==> src/rtl/time_sentence_tx.sv <==
// rtl/time_sentence_tx.sv - UART broadcaster of "$GPTIM,hhmmss*CC\r\n" on each pps strobe
// Define TX_PARITY_EN to add an even-parity bit per character (8E1 instead of 8N1).
module time_sentence_tx #(
  parameter int CLK_FREQ = 50000000,
  parameter int BAUD     = 9600
) (
  input  logic       clk,
  input  logic       reset,
  input  logic       pps_in,
  input  logic [3:0] sec_1,
  input  logic [2:0] sec_2,
  input  logic [3:0] min_1,
  input  logic [2:0] min_2,
  input  logic [3:0] hour_1,
  input  logic [1:0] hour_2,
  output logic       tx_out,
  output logic       busy,
  output logic       overrun
);

  localparam int CLKS_PER_BIT = CLK_FREQ / BAUD;
  localparam int CW = (CLKS_PER_BIT > 1) ? $clog2(CLKS_PER_BIT) : 1;
  localparam logic [CW-1:0] CNT_LAST = CW'(CLKS_PER_BIT - 1);
  localparam logic [4:0] LAST_CHAR = 5'd17;
  // XOR of the fixed "GPTIM," characters that precede the digits
  localparam logic [7:0] CSUM_PREFIX = 8'h47 ^ 8'h50 ^ 8'h54 ^ 8'h49 ^ 8'h4D ^ 8'h2C;

  typedef enum logic [2:0] {
    S_IDLE,
    S_START,
    S_DATA,
`ifdef TX_PARITY_EN
    S_PARITY,
`endif
    S_STOP
  } state_t;

  state_t          state_q, state_d;
  logic [CW-1:0]   cnt_q, cnt_d;
  logic [2:0]      bit_q, bit_d;
  logic [4:0]      char_q, char_d;
  logic            tx_q, tx_d;
  logic            ovr_q, ovr_d;
  logic            latch;
  logic [1:0]      h2_q;
  logic [3:0]      h1_q, m1_q, s1_q;
  logic [2:0]      m2_q, s2_q;
  logic [7:0]      csum;
  logic [7:0]      cur_char;

  function automatic logic [7:0] enc_digit(input logic [3:0] d);
    return (d > 4'd9) ? 8'h3F : {4'h3, d};
  endfunction

  function automatic logic [7:0] hex_char(input logic [3:0] n);
    return (n < 4'd10) ? {4'h3, n} : (8'h37 + {4'h0, n});
  endfunction

  assign csum = CSUM_PREFIX ^ enc_digit({2'b00, h2_q}) ^ enc_digit(h1_q)
              ^ enc_digit({1'b0, m2_q}) ^ enc_digit(m1_q)
              ^ enc_digit({1'b0, s2_q}) ^ enc_digit(s1_q);

  always_comb begin
    state_d = state_q;
    cnt_d   = cnt_q;
    bit_d   = bit_q;
    char_d  = char_q;
    latch   = 1'b0;
    ovr_d   = ovr_q | (pps_in && (state_q != S_IDLE));
    case (state_q)
      S_IDLE: begin
        if (pps_in) begin
          state_d = S_START;
          cnt_d   = '0;
          bit_d   = 3'd0;
          char_d  = 5'd0;
          latch   = 1'b1;
        end
      end
      S_START: begin
        if (cnt_q == CNT_LAST) begin
          cnt_d   = '0;
          bit_d   = 3'd0;
          state_d = S_DATA;
        end else begin
          cnt_d = cnt_q + 1'b1;
        end
      end
      S_DATA: begin
        if (cnt_q == CNT_LAST) begin
          cnt_d = '0;
          if (bit_q == 3'd7) begin
`ifdef TX_PARITY_EN
            state_d = S_PARITY;
`else
            state_d = S_STOP;
`endif
          end else begin
            bit_d = bit_q + 1'b1;
          end
        end else begin
          cnt_d = cnt_q + 1'b1;
        end
      end
`ifdef TX_PARITY_EN
      S_PARITY: begin
        if (cnt_q == CNT_LAST) begin
          cnt_d   = '0;
          state_d = S_STOP;
        end else begin
          cnt_d = cnt_q + 1'b1;
        end
      end
`endif
      S_STOP: begin
        if (cnt_q == CNT_LAST) begin
          cnt_d = '0;
          if (char_q < LAST_CHAR) begin
            char_d  = char_q + 1'b1;
            state_d = S_START;
          end else begin
            char_d  = 5'd0;
            state_d = S_IDLE;
          end
        end else begin
          cnt_d = cnt_q + 1'b1;
        end
      end
      default: state_d = S_IDLE;
    endcase
  end

  // Character selected by the next index so tx_out is registered in step with the state
  always_comb begin
    cur_char = 8'h0A;
    case (char_d)
      5'd0:  cur_char = 8'h24;
      5'd1:  cur_char = 8'h47;
      5'd2:  cur_char = 8'h50;
      5'd3:  cur_char = 8'h54;
      5'd4:  cur_char = 8'h49;
      5'd5:  cur_char = 8'h4D;
      5'd6:  cur_char = 8'h2C;
      5'd7:  cur_char = enc_digit({2'b00, h2_q});
      5'd8:  cur_char = enc_digit(h1_q);
      5'd9:  cur_char = enc_digit({1'b0, m2_q});
      5'd10: cur_char = enc_digit(m1_q);
      5'd11: cur_char = enc_digit({1'b0, s2_q});
      5'd12: cur_char = enc_digit(s1_q);
      5'd13: cur_char = 8'h2A;
      5'd14: cur_char = hex_char(csum[7:4]);
      5'd15: cur_char = hex_char(csum[3:0]);
      5'd16: cur_char = 8'h0D;
      default: cur_char = 8'h0A;
    endcase
  end

  always_comb begin
    tx_d = 1'b1;
    case (state_d)
      S_START:  tx_d = 1'b0;
      S_DATA:   tx_d = cur_char[bit_d];
`ifdef TX_PARITY_EN
      S_PARITY: tx_d = ^cur_char;
`endif
      default:  tx_d = 1'b1;
    endcase
  end

  always_ff @(posedge clk) begin
    if (reset) begin
      state_q <= S_IDLE;
      cnt_q   <= '0;
      bit_q   <= 3'd0;
      char_q  <= 5'd0;
      tx_q    <= 1'b1;
      ovr_q   <= 1'b0;
    end else begin
      state_q <= state_d;
      cnt_q   <= cnt_d;
      bit_q   <= bit_d;
      char_q  <= char_d;
      tx_q    <= tx_d;
      ovr_q   <= ovr_d;
    end
  end

  always_ff @(posedge clk) begin
    if (latch) begin
      h2_q <= hour_2;
      h1_q <= hour_1;
      m2_q <= min_2;
      m1_q <= min_1;
      s2_q <= sec_2;
      s1_q <= sec_1;
    end
  end

  assign tx_out  = tx_q;
  assign busy    = (state_q != S_IDLE);
  assign overrun = ovr_q;

endmodule

==> config.mk <==
export PLATFORM = asap7
export DESIGN_NAME = time_sentence_tx
export DESIGN_NICKNAME = d
export VERILOG_FILES = /design/src/rtl/time_sentence_tx.sv
export SDC_FILE = /design/constraint.sdc
export NUM_CORES = 1
export LEC_CHECK = 0
export BUFFER_PORTS_ARGS = -buffer_cell BUFx2_ASAP7_75t_R
export CAP_MARGIN = 15
export CORE_ASPECT_RATIO = 0.9
export CORE_MARGIN = 1
export CORE_UTILIZATION = 36
export CORNER = TC
export CTS_CLUSTER_DIAMETER = 15
export CTS_CLUSTER_SIZE = 14
export DETAILED_ROUTE_END_ITERATION = 6
export GPL_ROUTABILITY_DRIVEN = 0
export PLACE_DENSITY = 0.6
export SLEW_MARGIN = 15
export SYNTH_ARGS = -nofsm -noshare
export SYNTH_HDL_FRONTEND = slang
export SYNTH_SLANG_ARGS = --single-unit
==> constraint.sdc <==
# times in ps, capacitances in fF
create_clock -name clk -period 535 [get_ports clk]
set_input_delay 53.5 -clock clk [delete_from_list [all_inputs] [get_ports clk]]
set_output_delay 53.5 -clock clk [all_outputs]
set_load 10 [all_outputs]
Word level (Yosys, flattened, before mapping)
Index checks and enable logic that the tools add are counted.
Word-level totals
  bits in registers: 46
  input bits: 23
  output and inout port bits: 3
  word-level logic and storage cells: 92
Operators by class
  reductions and logical operators: 7
  multiplexer cells: 30
  bitwise gates (word level): 7
  order comparisons: 7
  equal/unequal tests: 24
  add/subtract/negate cells: 5
Operator list (number)
  case mux 7 bit (17 select lines): 1
  equality test 5 x 4 -> 1 bit, second input constant: 8
  two-way mux 3 bit: 9
  two-way mux 13 bit: 2
  case mux 13 bit (2 select lines): 1
  equality test 5 x 3 -> 1 bit, second input constant: 4
  bitwise XOR 8 x 6 -> 8 bit: 2
  bitwise XOR 8 bit: 2
  two-way mux 5 bit: 3
  adder 6 x 4 -> 7 bit, first input constant: 2
  two-way mux 7 bit: 2
  adder 13 x 1 -> 13 bit, second input constant: 1
  equality test 13 bit, second input constant: 1
  greater-than comparator 4 bit, second input constant: 3
  two-way mux 4 bit: 3
  case mux 3 bit (4 select lines): 1
  equality test 5 x 2 -> 1 bit, second input constant: 2
  case mux 5 bit (2 select lines): 1
  equality test 3 x 2 -> 1 bit, second input constant: 3
  case mux 3 bit (3 select lines): 1
  less-than comparator 4 bit, second input constant: 2
  bitwise XOR 7 x 8 -> 8 bit: 1
  equality test 3 x 1 -> 1 bit, second input constant: 2
  adder 5 x 1 -> 5 bit, second input constant: 1
  other kinds (19): 22

Longest topological paths before layout
  word-level depth: 13
  mapped depth: 13
  mapped depth without buffers: 10

Worst setup path after synthesis
OpenSTA, ideal clock, no wires.
  path type: reg-to-reg
  start: register cnt_q[1]
  end: register tx_q (netlist: tx_out)
  period minus slack after synthesis: 432.3 ps
  path buffers: 0
  path slack: 102.7 ps
  setup time: 17.4 ps
  data arrival time: 414.9 ps
  cell stages (with the launch flop): 11
  required time: 517.6 ps
  path through: DFFHQNx1 -> OR4x1 -> OR5x1 -> OR4x1 -> NAND3x1 -> AND2x4 -> OA211x2 -> AO221x1 -> AO211x2 -> AND5x1 -> OA21x2
Between the ends
  cells in the longest elaborated chain, start to end: 8
  elaborated cells on any way between the ends: 33
  classes of those cells: eq/ne: 19; mux: 13; reduce/logical: 1
RTL lines
  from (decl): line 39  | logic [CW-1:0] cnt_q, cnt_d;
  from (signal assigned): line 180  | cnt_q <= cnt_d;
  equality test 13 bit *: line 81, 90, 116
  two-way mux 5 bit: line 116  | if (cnt_q == CNT_LAST) begin
  case mux 5 bit (2 select lines): line 70  | case (state_q)
  equality test 5 bit (tied with other cells): line 136  | case (char_d)
  case mux 7 bit (17 select lines): line 136
  binary-select mux 1 bit (select 3 bit): line 162  | S_DATA: tx_d = cur_char[bit_d];
  two-way mux 1 bit (not written as such): line 162
  case mux 1 bit (2 select lines) *: line 160  | case (state_d)
  to (signal assigned): line 183  | tx_q <= tx_d;
  to (decl): line 42  | logic tx_q, tx_d;
Mark *: on every way between the ends. The rest lies on a longest branch, timed or not. The select of a mux whose other input is x is not followed.
A chain may end at the register's enable or synchronous reset.

Worst setup path after layout
  start: register cnt_q[0]
  end: register tx_q (netlist: tx_out)
The elaborated chain is that of the path after synthesis.

==> results.sh <==
export IMPL_hold_class="in2reg"
export IMPL_ctsHoldBuffers=0
export IMPL_end_kind="flop"
export IMPL_crit_buf_inv=0
export IMPL_grt_pass1_wl_mm=1.55
export IMPL_grt_use_m3=0.119
export IMPL_r2r_cells=10
export IMPL_startpoint_type="flop"
export IMPL_hold_end="h2_q[1]$_DFFE_PP_"
export IMPL_vias=3539
export IMPL_path_clk_slew_ps=24
export IMPL_grt_usage=0.0659
export IMPL_io_pins=26
export IMPL_yosys_area_share_adder=0
export IMPL_grt_pass1_vias=3267
export IMPL_crit_path_frequent_cell="OR4x1"
export IMPL_synth_compound_area_frac=0.270
export IMPL_drc=0
export IMPL_hp_start="hour_2[1]"
export IMPL_clk_latency_ps=59
export IMPL_die_y_um=12.9
export IMPL_finalCriticalPeriod_ps=464
export IMPL_slew_headroom=0.679
export IMPL_top_usage_layer="M2"
export IMPL_grt_overflow=0
export IMPL_syn_to_final_growth_pct=7.97
export IMPL_outcome="completed"
export IMPL_period_share=0.867
export IMPL_dieArea_um2=182
export IMPL_synth_cell_types=37
export IMPL_yosysWarnings=1
export IMPL_worst_path_max_delay_cell="DFFHQNx1"
export IMPL_worst_slew_pin_slew_ps=103
export IMPL_rsz0062_at_grt="no"
export IMPL_cp_max_fo=8
export IMPL_fin_tns_setup_ps=0
export IMPL_irDropWorstVdd_mv=1.44
export IMPL_r2r_end="tx_out$_SDFF_PP1_"
export IMPL_r2r_slack_ps=71
export IMPL_ys_ff_latch=45
export IMPL_p_leak_nw=46.1
export IMPL_post_cts_resized=0
export IMPL_maxCapViolations=0
export IMPL_grt_use_m2=0.160
export IMPL_drive_gt1_frac=0.353
export IMPL_required_ps=583
export IMPL_max_stage_delay_ps=77
export IMPL_preCtsSetupSlack_ps=75.7
export IMPL_nNetsFinal=438
export IMPL_syn_nets=420
export IMPL_fin_worst_skew_ps=3.55
export IMPL_timing_hold_ws_ps=13.3
export IMPL_diodes=0
export IMPL_gr_usage_m4=0.0163
export IMPL_synthSimpleGateAreaFrac=0.310
export IMPL_min_path_cells=2
export IMPL_finalSetupViolations=0
export IMPL_path_cells="OR4x1, OR5x1, OR4x1, NAND3x1, AND2x4, OA211x2, AO221x1, AO211x2, AND5x1, OA21x2"
export IMPL_wl_per_cell_um=1.87
export IMPL_cp_top_family="simple AND/OR/NAND/NOR gates"
export IMPL_die_w_um=14.1
export IMPL_h_tree_depth=2
export IMPL_dr_pass1_iters=3
export IMPL_grt_max_degree=33
export IMPL_powerDensity_nw_per_um2=5300
export IMPL_cts_setup_buffers=0
export IMPL_dp_cells=488
export IMPL_slew_viol_final=0
export IMPL_coreArea_um2=130
export IMPL_synth_comb_area_leader="simple AND/OR/NAND/NOR gates"
export IMPL_netlist_instances=397
export IMPL_cts_tree="done"
export IMPL_initial_core_util=0.366
export IMPL_drt_initial_drc_count=112
export IMPL_cp_startpoint="cnt_q[0]$_SDFFE_PP0P_"
export IMPL_wirelength_um=929
export IMPL_io_buffers=25
export IMPL_synth_area_um2=47.6
export IMPL_routed_via_density=7.14
export IMPL_r2r_start="cnt_q[0]$_SDFFE_PP0P_"
export IMPL_fill_cells=663
export IMPL_rows=40
export IMPL_cts_made_buffers=5
export IMPL_clock_sinks=45
export IMPL_fmax_ghz=2.15
export IMPL_synth_xor_area_frac=0.0775
export IMPL_fin_ws_ps=70.9
export IMPL_finalNonFillerCells=496
export IMPL_final_hold_viol_count=0
export IMPL_cp_data_arrival_time_ps=512
export IMPL_ant_nets=0
export IMPL_crit_type="reg2reg"
export IMPL_cts_buffer_depth=2
export IMPL_clockRootBuffer="BUFx4"
export IMPL_yosysSeqAreaShare=0.276
export IMPL_synth_area_per_cell_um2=0.120
export IMPL_dpl_hpwl_um=715
-- cell families after synthesis --
group / after synthesis
AOI/OAI and AO/OA: 114
xor gates and xnor gates: 23
buffers and inverters: 59
DFF: 45
and+or+nand+nor: 156
-- power by group --
part	internal [mW]	switching [mW]
Combinational	0.0570	0.0435
Clock	0.0225	0.0314
Sequential	0.109	0.00857
Total	0.189	0.0834
-- placed cells by master (no fill, tap or decap), types with 6 or more instances in the layout --
master	instances
AND5x1	6
AND2x2	35
OA21x2	29
OR4x1	14
OR2x2	7
XNOR2x2	18
OR3x1	23
AND3x1	15
OAI21x1	9
NOR2x1	25
DFFHQNx1	45
NAND2x1	11
BUFx2	28
AO21x1	39
INVx1	43
AOI21x1	7
OA211x2	6
AND4x1	7
-- metrics by stage --
step                      power (mW)  area [um2]   util
after detailed placement       0.223        50.6  0.389
after global routing           0.284        51.4  0.395
after CTS                      0.275        51.4  0.395
final                          0.272        51.4  0.395
after floorplan                0.213        47.6      -
after global placement         0.222        50.6  0.389
-- sequential cells by signal, summed over array words and instances, names as in the netlist --
signal and count:
cnt_q 13, h1_q 4, char_q 5, tx_out 1
s2_q 3, h2_q 2, state_q 2, overrun 1
m1_q 4, m2_q 3, bit_q 3, s1_q 4
-- how the worst max path moves through the flow --
| stage | endpoint | slack (ps) | cells after the start |
|---|---|---|---|
| floorplan | tx_out$_SDFF_PP1_ | 103 | 10 |
| global placement | tx_out$_SDFF_PP1_ | 80 | 10 |
| detailed placement | tx_out$_SDFF_PP1_ | 76 | 10 |
| CTS | tx_out$_SDFF_PP1_ | 73 | 10 |
| global route | tx_out$_SDFF_PP1_ | 59 | 10 |
| finish | tx_out$_SDFF_PP1_ | 71 | 10 |
-- cells in the mapped netlist (all sizes together) --
cell type | count | area (um2)
NOR2 | 25 | 2.19
AO33 | 1 | 0.146
OR4 | 14 | 1.43
NAND3 | 3 | 0.481
XOR2 | 5 | 0.802
AO32 | 5 | 0.583
AND2 | 36 | 3.21
AND3 | 16 | 1.41
AO211 | 3 | 0.700
OR2 | 7 | 0.612
INV | 43 | 1.88
OAI21 | 9 | 1.05
DFFHQN | 45 | 13.1
BUF | 16 | 1.27
OA31 | 1 | 0.219
NOR3 | 2 | 0.321
AO31 | 1 | 0.233
OR5 | 5 | 0.583
XNOR2 | 18 | 2.89
AOI21 | 7 | 0.816
NAND2 | 12 | 1.11
AO221 | 5 | 0.729
OA211 | 6 | 0.700
AND5 | 6 | 0.700
AND4 | 7 | 0.714
OA22 | 3 | 0.437
OR3 | 23 | 2.01
AO22 | 1 | 0.131
OA21 | 29 | 2.96
AOI211 | 3 | 0.525
AOI221 | 1 | 0.204
AO21 | 39 | 3.41
-- per-layer routing --
| layer | vias up | routed length [um] |
|---|---|---|
| M1 | 1443 | - |
| M4 | 32 | 79 |
| M6 | 0 | 0 |
| M5 | 0 | 34 |
| M3 | 216 | 421 |
| M7 | - | 0 |
| M2 | 1848 | 394 |
-- layout make-up --
cell class | instances | area (um2) | area share
tap | 80 | 2.33 | 0.0454
sequential | 45 | 13.1 | 0.255
clock buffer | 8 | 0.729 | 0.0142
inverter | 43 | 1.88 | 0.0366
timing repair buffer | 27 | 2.00 | 0.0389
multi-input combinational | 293 | 31.3 | 0.609
No activity file was read; power rests on OpenSTA's default activity.
